$ cat src/rtl/truth_scan_pkg.sv
// Shared types and constants for the truth-table scanner: FSM states,
// vector/table widths and the input-vector-to-index mapping.
package truth_scan_pkg;

    localparam int unsigned IDX_W     = 5;
    localparam int unsigned TABLE_W   = 32;
    localparam int unsigned VEC_COUNT = 32;
    localparam int unsigned MCNT_W    = 6;

    typedef enum logic [1:0] {
        IDLE,
        SETTLE,
        SAMPLE,
        DONE
    } state_e;

    // Vector index k = 16*s + 8*a + 4*b + 2*c + d
    function automatic logic [IDX_W-1:0] vec_to_idx(input logic s, input logic a,
                                                    input logic b, input logic c,
                                                    input logic d);
        return {s, a, b, c, d};
    endfunction

endpackage

$ cat src/rtl/settle_timer.sv
// Settle-time down-counter: loads SETTLE_CYCLES-1, decrements on request,
// and flags zero so the scanner knows the current vector has settled.
module settle_timer #(
    parameter int unsigned SETTLE_CYCLES = 4,
    parameter int unsigned CNT_W         = 3
) (
    input  logic clk,
    input  logic rst,
    input  logic load,
    input  logic dec,
    output logic zero_c
);

    logic [CNT_W-1:0] cnt;

    always_ff @(posedge clk or posedge rst) begin
        if (rst) begin
            cnt <= '0;
        end else if (load) begin
            cnt <= CNT_W'(SETTLE_CYCLES - 1);
        end else if (dec && cnt != '0) begin
            cnt <= cnt - CNT_W'(1);
        end
    end

    assign zero_c = (cnt == '0);

endmodule

$ cat src/rtl/truth_table_scanner.sv
// Walks all 32 {s,a,b,c,d} vectors through the logic cone, samples o after a
// settle delay, and compares the captured truth table with a latched mask.
module truth_table_scanner
    import truth_scan_pkg::*;
#(
    parameter int unsigned SETTLE_CYCLES = 4,
    parameter int unsigned CNT_W         = 3
) (
    input  logic               clk,
    input  logic               rst,
    input  logic               start,
    input  logic [TABLE_W-1:0] expected,
    input  logic               o,
    output logic               a,
    output logic               b,
    output logic               c,
    output logic               d,
    output logic               s,
    output logic               busy,
    output logic               done,
    output logic [TABLE_W-1:0] table_out,
    output logic [MCNT_W-1:0]  mismatch_cnt,
    output logic               pass
);

    localparam logic [IDX_W-1:0] LAST_IDX = IDX_W'(VEC_COUNT - 1);

    state_e             state;
    logic [IDX_W-1:0]   idx;
    logic [TABLE_W-1:0] exp_q;
    logic               load_c;
    logic               dec_c;
    logic               zero_c;

    // Stimulus comes straight off the index register
    assign {s, a, b, c, d} = idx;

    assign load_c = (state == IDLE && start) || (state == SAMPLE && idx != LAST_IDX);
    assign dec_c  = (state == SETTLE);

    settle_timer #(
        .SETTLE_CYCLES(SETTLE_CYCLES),
        .CNT_W        (CNT_W)
    ) u_settle_timer (
        .clk   (clk),
        .rst   (rst),
        .load  (load_c),
        .dec   (dec_c),
        .zero_c(zero_c)
    );

    always_ff @(posedge clk or posedge rst) begin
        if (rst) begin
            state        <= IDLE;
            idx          <= '0;
            exp_q        <= '0;
            busy         <= 1'b0;
            done         <= 1'b0;
            table_out    <= '0;
            mismatch_cnt <= '0;
            pass         <= 1'b0;
        end else begin
            done <= 1'b0;
            case (state)
                IDLE: begin
                    if (start) begin
                        exp_q        <= expected;
                        table_out    <= '0;
                        mismatch_cnt <= '0;
                        pass         <= 1'b0;
                        idx          <= '0;
                        busy         <= 1'b1;
                        state        <= SETTLE;
                    end
                end
                SETTLE: begin
                    if (zero_c) begin
                        state <= SAMPLE;
                    end
                end
                SAMPLE: begin
                    table_out[idx] <= o;
                    if (o != exp_q[idx]) begin
                        mismatch_cnt <= mismatch_cnt + MCNT_W'(1);
                    end
                    if (idx == LAST_IDX) begin
                        busy  <= 1'b0;
                        done  <= 1'b1;
                        state <= DONE;
                    end else begin
                        idx   <= idx + IDX_W'(1);
                        state <= SETTLE;
                    end
                end
                DONE: begin
                    // mismatch_cnt already includes the final sample here
                    pass  <= (mismatch_cnt == '0);
                    idx   <= '0;
                    state <= IDLE;
                end
                default: state <= IDLE;
            endcase
        end
    end

endmodule

$ cat config.mk
export PLATFORM = ihp-sg13g2
export DESIGN_NAME = truth_table_scanner
export DESIGN_NICKNAME = d
export VERILOG_FILES = /design/src/rtl/truth_scan_pkg.sv /design/src/rtl/settle_timer.sv /design/src/rtl/truth_table_scanner.sv
export SDC_FILE = /design/constraint.sdc
export NUM_CORES = 1
export LEC_CHECK = 0
export BUFFER_PORTS_ARGS = -buffer_cell sg13g2_buf_2
export CAP_MARGIN = 10
export CORE_AREA = 35 35 164 154
export CTS_CLUSTER_DIAMETER = 40
export DETAILED_ROUTE_END_ITERATION = 8
export DIE_AREA = 0 0 199 189
export HOLD_SLACK_MARGIN = 0.15
export PLACE_DENSITY = 0.76
export SYNTH_ARGS = -nofsm -noshare
export SYNTH_HDL_FRONTEND = slang
export SYNTH_SLANG_ARGS = --single-unit
$ cat constraint.sdc
create_clock -name clk -period 2.3 [get_ports clk]
set_input_delay 0.115 -clock clk [delete_from_list [all_inputs] [get_ports clk]]
set_output_delay 0.115 -clock clk [all_outputs]
set_load 0.02 [all_outputs]
==> results of run 1 <==
worst max-delay path, cell delays in order, from the launching register on:
cell and delay [ns]:
sg13g2_dfrbpq_1 0.22, sg13g2_buf_1 0.14, sg13g2_buf_1 0.19, sg13g2_mux2_2 0.22, sg13g2_nand2b_1 0.04, sg13g2_nand3_1 0.07, sg13g2_a221oi_1 0.31, sg13g2_nand3_1 0.31
sg13g2_nand3_1 0.11, sg13g2_mux2_1 0.17
Yosys cell counts:
cell type	count	area (sq um)
sg13g2_a21o_1	2	25.4
sg13g2_a21o_2	1	14.5
sg13g2_a21oi_1	17	154
sg13g2_a21oi_2	1	14.5
sg13g2_a221oi_1	1	14.5
sg13g2_a22oi_1	2	21.7
sg13g2_and2_1	5	45.4
sg13g2_and3_1	3	38.1
sg13g2_buf_1	16	116
sg13g2_buf_16	1	45.4
sg13g2_buf_4	1	14.5
sg13g2_buf_8	6	142
sg13g2_dfrbpq_1	83	4070
sg13g2_inv_1	11	59.9
sg13g2_inv_2	1	7.26
sg13g2_mux2_1	38	689
sg13g2_mux2_2	8	160
sg13g2_mux4_1	1	38.1
sg13g2_nand2_1	64	464
sg13g2_nand2b_1	10	90.7
sg13g2_nand3_1	28	254
sg13g2_nand3b_1	10	127
sg13g2_nand4_1	3	32.7
sg13g2_nor2_1	41	298
sg13g2_nor2_2	2	21.8
sg13g2_nor2b_1	8	72.6
sg13g2_nor3_1	7	63.5
sg13g2_nor4_1	2	21.8
sg13g2_o21ai_1	48	435
sg13g2_or3_1	1	12.7
sg13g2_or4_1	1	14.5
flip-flops by register name, indices dropped and copies added, names as in the netlist:
register and flops:
table_out 32, busy 1, exp_q 32, pass 1
u_settle_timer.cnt 3, done 1, idx 5, mismatch_cnt 6
state 2
stage by stage:
step | std cells | area, sq um | total power, uW | setup WS [ns]
after CTS | 592 | 9370 | 4600 | 0.418
after global placement | 527 | 8340 | 3580 | 0.499
after global routing | 592 | 9370 | 4790 | 0.256
after detailed placement | 527 | 8340 | 3630 | 0.441
final | 592 | 9370 | 4580 | 0.406
after floorplan | 423 | 7580 | 3340 | 0.539
cell families after synthesis:
family,share of synthesized area (%)
and+or+nand+nor,20.6
muxes,11.7
AOI/OAI and AO/OA,8.98
DFF,53.7
buffers and inverters,5.08
how the worst max path moves through the flow:
stage	from	to
floorplan	rst	busy
global placement	idx[0]	mismatch_cnt[0]
detailed placement	idx[0]	mismatch_cnt[0]
CTS	idx[0]	mismatch_cnt[0]
global route	idx[0]	mismatch_cnt[5]
finish	idx[0]	mismatch_cnt[0]
layout make-up:
| cell class | instances | area share, % |
|---|---|---|
| sequential | 83 | 43.4 |
| clock buffer | 17 | 4.18 |
| multi-input combinational | 304 | 33.3 |
| clock inverter | 13 | 0.755 |
| inverter | 12 | 0.716 |
| timing repair buffer | 163 | 17.6 |
power groups by stage:
stage	registers, uW	logic [uW]	clock network [uW]
2_1_floorplan	2630	709	0
3_3_place_gp	2660	915	0
3_5_place_dp	2680	953	0
4_1_cts	2660	996	944
5_1_grt	2690	1100	1010
6_report	2660	995	930
routing by layer:
metal   vias to the layer above  global-route usage (%)
Metal1                     1853                       -
Metal2                     1658                    15.2
Metal3                       91                    9.76
Metal4                        0                       0
Metal5                        -                       0
==> results_dict.tcl, run 1 <==
set metrics [dict create \
    reg2reg_to "mismatch_cnt[0]" \
    startpoint_type "flip-flop" \
    setup_tns_ns 0 \
    drv.max_cap_violation_count 0 \
    num_vias 3602 \
    switching_share_pct 23.1 \
    reg2reg_depth 9 \
    min_from "table_out[5]" \
    grt_use_total_pct 6.10 \
    clockPowerShare_pct 20.3 \
    first_global_vias 3669 \
    yosysUniqueCellTypes 31 \
    synth_cells 423 \
    final-seq-area_sq_mm 0.00407 \
    clock.fmax_ghz 0.528 \
    min_to "table_out[5]" \
    failing_checks "max-fanout violations" \
    global_route.overflow_total 0 \
    nFillCells 719 \
    seq_power_share_pct 58.0 \
    fin_crit_sh_pct 82.3 \
    tritoncts "built" \
    rrSetupSlack_ns 0.41 \
    path_clk_slew_ns 0.04 \
    hold_ws_ns 0.291 \
    timing_worst_slew_pin_value_ns 0.431 \
    synth.yosys.seq_area_share_pct 53.7 \
    design.core.area_sq_mm 0.0146 \
    worstHoldPathType "flip-flop to flip-flop" \
    p_switching_uw 1060 \
    final-setup-viol-count 0 \
    routed-wl-metal4_um 637 \
    rr_startpoint "idx[0]" \
    number_of_well_taps 0 \
    mostFrequentLayoutCells "83 x sg13g2_dfrbpq_1, 83 x sg13g2_buf_2, 64 x sg13g2_nand2_1, 48 x sg13g2_o21ai_1, 45 x sg13g2_buf_1" \
    status "complete, but fails checks" \
    clock_sinks 83 \
    global_route_wire_length_before_repair_mm 25.9 \
    worst_ep_arrival_time_ns 2.12 \
    report.final.slew_viol_count 0 \
    clock_path_buffers 2 \
    post_cts_hold_fix_bufs 35 \
    root_buffer_selected_by_cts "sg13g2_buf_4" \
    yosysWarnings 1 \
    final-hold-violation-count 0 \
    wl_metal3_mm 7.69 \
    post_drt_wl_per_cell_um 28.9 \
    drt_drc_violations_left 0 \
    post_drt_via_cell_ratio 6.08 \
    slew_headroom_pct 82.8 \
    grt_antenna_before_repair 0 \
    syn2layout_area_growth_pct 23.7 \
    area_taken_by_multi_input_logic_gates_sq_mm 0.00312 \
    highest-signal-layer "Metal4" \
    share_comb_of_total_power_pct 21.7 \
    synthesis.nets 459 \
    synth.avg_cell_area_sq_um 17.9 \
    hpwlAfterDp_mm 13.4 \
    setup.worst_path.class "flip-flop to flip-flop" \
    die_area_sq_mm 0.0376 \
    maximum_fanout_along_the_worst_path 7 \
    drt-total-wl_mm 17.1 \
    fraction_of_the_core_area_covered_by_cells_at_the_end_of_the_flow_pct 64.2 \
    rows 30 \
    cts_post_setup_buffers_inserted 0 \
    netlist_area_sq_mm 0.00758 \
    die_width_um 199 \
    drtPass1Iterations 4 \
    timing.clock.skew_ns 0.00404 \
    required_ns 2.52 \
    final_nets 617 \
    critical_path.endpoint_type "flip-flop" \
    cts-htree-levels 4 \
    post_route_cells_drive_above_1_share_pct 19.1 \
    die_boundary_height_um 189 \
    yosys_register_bits 83 \
    cts-buffers-inserted 17 \
    floorplan.io_pins 82 \
    gp_routability_congestion 0.527 \
    detail-route-antenna-nets 0 \
    floorplan.initialDensity_pct 51.9 \
    cellInternalPower_uw 3520 \
    power_per_cell_area_mw_per_mm2 489 \
    grt_max_degree 17 \
    wirelength_metal2_mm 8.79 \
    period_needed_ns 1.89 \
    number_of_instances_resized_during_post_cts_repair 0 \
    fanout_violations 1 \
    worst_supply_voltage_drop_on_vdd_v 0.00592 \
    grt_setup_unrepaired "false" \
    place.port_buffers 81 \
    min_path_cells 2 \
    worst_skew_pair.late_latency_ns 0.34 \
    dr.first_iter.drc_count 133 \
    power.leakage_uw 0.393 \
    diodes 0 \
]
(Power assumes the default switching activity.)
==> inputs of run 2 (changes only) <==
--- a/config.mk
+++ b/config.mk
@@ -7,12 +7,12 @@
 export LEC_CHECK = 0
 export BUFFER_PORTS_ARGS = -buffer_cell sg13g2_buf_2
 export CAP_MARGIN = 10
-export CORE_AREA = 35 35 164 154
+export CORE_AREA = 35 35 165 155
 export CTS_CLUSTER_DIAMETER = 40
 export DETAILED_ROUTE_END_ITERATION = 8
-export DIE_AREA = 0 0 199 189
+export DIE_AREA = 0 0 200 190
 export HOLD_SLACK_MARGIN = 0.15
-export PLACE_DENSITY = 0.76
+export PLACE_DENSITY = 0.77
 export SYNTH_ARGS = -nofsm -noshare
 export SYNTH_HDL_FRONTEND = slang
 export SYNTH_SLANG_ARGS = --single-unit
==> constraint.sdc (replaced) <==
create_clock -name clk -period 1.7 [get_ports clk]
set_input_delay 0.085 -clock clk [delete_from_list [all_inputs] [get_ports clk]]
set_output_delay 0.085 -clock clk [all_outputs]
set_load 0.02 [all_outputs]
==> run 2 against run 1 <==
Against the previous run:
- the run still ends with max-fanout violations unresolved
- utilization is 1.4 points lower
- flip-flop and latch count stayed put
- worst hold slack better by 0.0018 ns
- critical path depth is 1 higher
- register-to-register slack worse by 0.29 ns
- first-iteration DRC count is 55% higher
- combinational power is 40% higher
- largest cell class unchanged
- largest power group unchanged
- highest routed layer unchanged
==> results_dict.tcl, run 2 (same netlist as run 1, synthesis figures left out) <==
set metrics [dict create \
    status "complete, but fails checks" \
    failing_checks "max-fanout violations" \
    worstHoldPathType "flip-flop to flip-flop" \
    dr.first_iter.drc_count 206 \
    clock.fmax_ghz 0.630 \
    design.core.area_sq_mm 0.0152 \
    final-hold-violation-count 0 \
    floorplan.io_pins 82 \
    critical_path.endpoint_type "flip-flop" \
    clock_path_buffers 2 \
    power.leakage_uw 0.423 \
    tritoncts "built" \
    root_buffer_selected_by_cts "sg13g2_buf_4" \
    leading_registers_by_flop_count "exp_q (32), table_out (32), mismatch_cnt (6)" \
    worst_ep_arrival_time_ns 1.80 \
    rows 31 \
    post_route_cells_drive_above_1_share_pct 20.8 \
    grt_use_total_pct 5.96 \
    startpoint_type "flip-flop" \
    diodes 0 \
    global_route.overflow_total 0 \
    report.final.slew_viol_count 0 \
    fraction_of_the_core_area_covered_by_cells_at_the_end_of_the_flow_pct 62.8 \
    global_route_wire_length_before_repair_mm 25.4 \
    final-setup-viol-count 0 \
    worst_path_largest_cell_delay_ns 0.22 \
    floorplan.initialDensity_pct 49.9 \
    worst_supply_voltage_drop_on_vdd_v 0.00966 \
    timing.clock.skew_ns 0.00742 \
    post_drt_wl_per_cell_um 27.8 \
    final-seq-area_sq_mm 0.00407 \
    die_width_um 200 \
    nFillCells 754 \
    power_per_cell_area_mw_per_mm2 652 \
    grt_antenna_before_repair 0 \
    die_boundary_height_um 190 \
    maximum_fanout_along_the_worst_path 6 \
    crit_top_cell "sg13g2_nand3_1" \
    clock_sinks 83 \
    cts-buffers-inserted 17 \
    required_ns 1.91 \
    slew_headroom_pct 86.1 \
    path_clk_slew_ns 0.04 \
    detail-route-antenna-nets 0 \
    timing_worst_slew_pin_value_ns 0.348 \
    grt_max_degree 17 \
    place.port_buffers 81 \
    mostFrequentLayoutCells "89 x sg13g2_buf_2, 82 x sg13g2_dfrbpq_1, 64 x sg13g2_nand2_1, 51 x sg13g2_buf_1, 48 x sg13g2_o21ai_1" \
    grt_setup_unrepaired "false" \
    drv.max_cap_violation_count 0 \
    num_vias 3601 \
    period_needed_ns 1.59 \
    cell_breakdown_of_the_critical_path "buf_2 -> mux2_2 -> nand3_1 -> nand3_1 -> a221oi_1 -> buf_2 -> nand3_1 -> buf_1 -> a21oi_1 -> nand3b_1" \
    gp_routability_congestion 0.535 \
    cts-htree-levels 4 \
    setup_tns_ns 0 \
    cts_post_setup_buffers_inserted 0 \
    number_of_well_taps 0 \
    drtPass1Iterations 4 \
    drt_drc_violations_left 0 \
    critPathSlowestCell "sg13g2_dfrbpq_2" \
    hpwlAfterDp_mm 13.0 \
    setup.worst_path.class "flip-flop to flip-flop" \
    die_area_sq_mm 0.0380 \
    layout.cells.most_common "sg13g2_buf_2" \
    fin_crit_sh_pct 93.4 \
    post_drt_via_cell_ratio 5.93 \
    drt-total-wl_mm 16.9 \
    total_power_uw 6220 \
    first_global_vias 3821 \
    fanout_violations 1 \
    worst_skew_pair.late_latency_ns 0.34 \
    syn2layout_area_growth_pct 26.0 \
    area_taken_by_multi_input_logic_gates_sq_mm 0.00314 \
    final_nets 632 \
]
[run 2: cell types whose count changed in the layout (fill, tap and decap cells not counted), sizes merged]
cell,before,now
buf,145,160
[run 2: critical path: cells and delay by family (launching register included)]
kind	cells	cell delay, ns
buffers and inverters	3	0.41
AO/OA/AOI/OAI	2	0.30
AND/OR/NAND/NOR	4	0.37
flip-flops	1	0.22
multiplexers	1	0.19
[run 2: worst paths after layout]
kind                                    to  slack (ns)    startpoint  cells past startpoint
min reg2reg                   table_out[2]        0.29  table_out[2]                      2
min                           table_out[2]        0.29  table_out[2]                      2
max                        mismatch_cnt[3]        0.11        idx[0]                     10
max reg2reg                mismatch_cnt[3]        0.11        idx[0]                     10
min in group asynchronous             pass        0.37           rst                      3
max in group asynchronous    table_out[30]        0.80           rst                      5
[run 2: layout make-up]
class | instances | area share, %
clock inverter | 13 | 0.742
inverter | 12 | 0.723
timing repair buffer | 178 | 18.9
multi-input combinational | 304 | 32.9
sequential | 83 | 42.6
clock buffer | 17 | 4.11
[run 2: what timing repair did]
item / 4_1_cts / 5_1_grt
gates resized for setup: 0 / 6
endpoints found under the setup margin: 0 / 6
endpoints found under the hold margin: 46 / 0
hold buffers: 35 / 0
[run 2: stage by stage]
stage          cell area (sq um)  hold WS (ns)  setup slack, ns  std cells
2_1_floorplan               7580         0.214            0.178        423
3_3_place_gp                8480         0.273            0.134        542
3_5_place_dp                8480         0.276           0.0642        542
4_1_cts                     9510         0.278           0.0483        607
5_1_grt                     9540         0.260           0.0325        607
6_report                    9540         0.293            0.112        607
[run 2: where the power goes]
part | internal, uW | switching [uW] | total [uW]
logic | 741 | 651 | 1390
clock network | 733 | 513 | 1250
registers | 3340 | 242 | 3580
total | 4810 | 1410 | 6220
[run 2: metal layers]
metal,up-vias,wire length [um],GRT usage [%]
Metal1,1879,-,-
Metal2,1635,8440,14.2
Metal3,87,7870,10.0
Metal4,0,560,0
Metal5,-,0,0
==> inputs of run 3 (changes only) <==
--- a/config.mk
+++ b/config.mk
@@ -7,12 +7,11 @@
 export LEC_CHECK = 0
 export BUFFER_PORTS_ARGS = -buffer_cell sg13g2_buf_2
 export CAP_MARGIN = 10
-export CORE_AREA = 35 35 165 155
+export CORE_AREA = 35 35 192 179
 export CTS_CLUSTER_DIAMETER = 40
 export DETAILED_ROUTE_END_ITERATION = 8
-export DIE_AREA = 0 0 200 190
+export DIE_AREA = 0 0 227 214
 export HOLD_SLACK_MARGIN = 0.15
-export PLACE_DENSITY = 0.77
 export SYNTH_ARGS = -nofsm -noshare
 export SYNTH_HDL_FRONTEND = slang
 export SYNTH_SLANG_ARGS = --single-unit
==> run 3 against run 2 <==
Against the previous run:
- the flow still finishes with violations (max-fanout violations)
- critical path depth unchanged
- flip-flop and latch count unchanged
- first-iteration DRC count shrank 25%
- highest routed layer is now Metal5
==> results_dict.tcl, run 3 (same netlist as run 1, synthesis figures left out) <==
set metrics [dict create \
    final-hold-violation-count 0 \
    worst_ep_arrival_time_ns 1.77 \
    hold_ws_ns 0.293 \
    cts-htree-levels 4 \
    timing_worst_slew_pin_value_ns 0.273 \
    first_global_vias 3732 \
    clock.fmax_ghz 0.627 \
    nFillCells 1317 \
    num_vias 3550 \
    status "complete, but fails checks" \
    failing_checks "max-fanout violations" \
    startpoint_type "flip-flop" \
    critical_path.endpoint_type "flip-flop" \
    worstPathBufferInverterCount 3 \
    layout.cells.most_common "sg13g2_buf_2" \
    global_route.overflow_total 0 \
    dr.first_iter.drc_count 154 \
    detail-route-antenna-nets 0 \
    timing.clock.skew_ns 0.00436 \
    die_width_um 227 \
    fanout_violations 1 \
    cellInternalPower_uw 5510 \
    post_drt_wl_per_cell_um 28.9 \
    post_route_cells_drive_above_1_share_pct 19.6 \
    seq_power_share_pct 50.9 \
    number_of_well_taps 0 \
    worst_path_dominant_cell_family "simple AND/OR/NAND/NOR gates" \
    worst_supply_voltage_drop_on_vdd_v 0.0131 \
    root_buffer_selected_by_cts "sg13g2_buf_8" \
    design.core.area_sq_mm 0.0220 \
    place.port_buffers 81 \
    diodes 0 \
    p_switching_uw 1540 \
    grt_use_metal2_pct 11.1 \
    grt_max_degree 17 \
    cell_breakdown_of_the_critical_path "buf_1 -> nor2b_1 -> nand3b_1 -> nand3_1 -> a221oi_1 -> buf_2 -> buf_1 -> and3_1 -> nor3_1 -> mux2_1" \
    cts-buffers-inserted 17 \
    floorplan.io_pins 82 \
    report.final.slew_viol_count 0 \
    post_drt_via_cell_ratio 5.84 \
    fin_crit_sh_pct 93.9 \
    share_comb_of_total_power_pct 19.6 \
    hpwlAfterDp_mm 14.1 \
    mostFrequentLayoutCells "85 x sg13g2_buf_2, 83 x sg13g2_dfrbpq_1, 64 x sg13g2_nand2_1, 56 x sg13g2_buf_1, 48 x sg13g2_o21ai_1" \
    worst_skew_pair.late_latency_ns 0.29 \
    grt_antenna_before_repair 0 \
    rows 37 \
    drtPass1Iterations 4 \
    global_route_wire_length_before_repair_mm 26.2 \
    die_area_sq_mm 0.0486 \
    metal3_usage_in_global_routing_pct 8.24 \
    grt_busiest_layer "Metal2" \
    clock_sinks 83 \
    groute.layer.metal4.usage_pct 0.0981 \
    maximum_fanout_along_the_worst_path 8 \
    switching_share_pct 21.8 \
    drv.max_cap_violation_count 0 \
    floorplan.initialDensity_pct 34.5 \
    slew_headroom_pct 89.1 \
    min_from "table_out[19]" \
    syn2layout_area_growth_pct 30.6 \
    period_needed_ns 1.60 \
    fraction_of_the_core_area_covered_by_cells_at_the_end_of_the_flow_pct 45.1 \
    final_nets 633 \
    setup_tns_ns 0 \
    leading_registers_by_flop_count "exp_q (32), table_out (32), mismatch_cnt (6)" \
    drt_drc_violations_left 0 \
    tritoncts "built" \
    worstHoldPathType "flip-flop to flip-flop" \
    setup.worst_path.start "idx[4]" \
    clock_path_buffers 2 \
    die_boundary_height_um 214 \
    clockPowerShare_pct 29.5 \
    gp_routability_congestion 0.510 \
    crit_top_cell "sg13g2_buf_1" \
    rr_startpoint "idx[4]" \
    worst_path_largest_cell_delay_ns 0.27 \
    critPathSlowestCell "sg13g2_dfrbpq_1" \
    grt_setup_unrepaired "false" \
    required_ns 1.87 \
    path_clk_slew_ns 0.03 \
    power.leakage_uw 0.821 \
    setup.worst_path.class "flip-flop to flip-flop" \
    final-setup-viol-count 0 \
    drt-total-wl_mm 17.6 \
    power_per_cell_area_mw_per_mm2 713 \
    grt_use_total_pct 4.78 \
]
run 3: changes by cell type in the layout (fill, tap and decap cells not counted), sizes merged:
cell / delta
buf: +1
run 3: final timing paths:
| check | end | slack, ns | depth (start not counted) |
|---|---|---|---|
| max in group asynchronous | exp_q[21] | 0.72 | 5 |
| min in group asynchronous | done | 0.45 | 3 |
| max reg2reg | mismatch_cnt[5] | 0.10 | 10 |
| min | table_out[19] | 0.29 | 2 |
| max | mismatch_cnt[5] | 0.10 | 10 |
| min reg2reg | table_out[19] | 0.29 | 2 |
run 3: layout make-up:
cell class / instances / area, sq um / share of cell area, %
multi-input cells: 304 / 3120 / 31.6
repair buffers: 179 / 1810 / 18.3
flip-flops and latches: 83 / 4070 / 41.1
clock buffers: 17 / 749 / 7.58
inverters: 12 / 68.9 / 0.697
clock inverters: 13 / 70.8 / 0.715
run 3: layer usage:
metal / share of wire (%) / wire length (um) / vias to the layer above
Metal3: 48 / 8360 / 80
Metal2: 50 / 8700 / 1584
Metal1: - / - / 1881
Metal4: 2.6 / 450 / 5
Metal5: 0.21 / 37 / -
run 3: worst reg2reg max path, delay by kind of cell (launching register included):
kind            cells  stage delay (ns)
simple gates        5             0.62
buf+inv             3             0.32
flops               1             0.27
mux                 1             0.18
compound gates      1             0.08
run 3: stage by stage:
stage	worst slack (ns)	std cells	total power (uW)	area, sq um
after floorplan	0.178	423	4510	7580
after global placement	0.120	541	4900	8480
after detailed placement	0.0580	541	4940	8480
after CTS	0.0475	606	7080	9870
after global routing	0.0127	608	7330	9890
final	0.104	608	7050	9890
run 3: timing repair:
item / in CTS / in global routing
setup endpoints to repair: 0 / 6
setup buffers: 0 / 2
hold buffers: 35 / 0
endpoints found under the hold margin: 48 / 0
gates resized for setup: 0 / 0
run 3: power by group through the flow:
stage               Combinational, uW  Sequential, uW  Clock [uW]
floorplan                         960            3550           0
global route                     1520            3640        2170
global placement                 1280            3620           0
CTS                              1380            3600        2100
finish                           1380            3590        2080
detailed placement               1320            3620           0
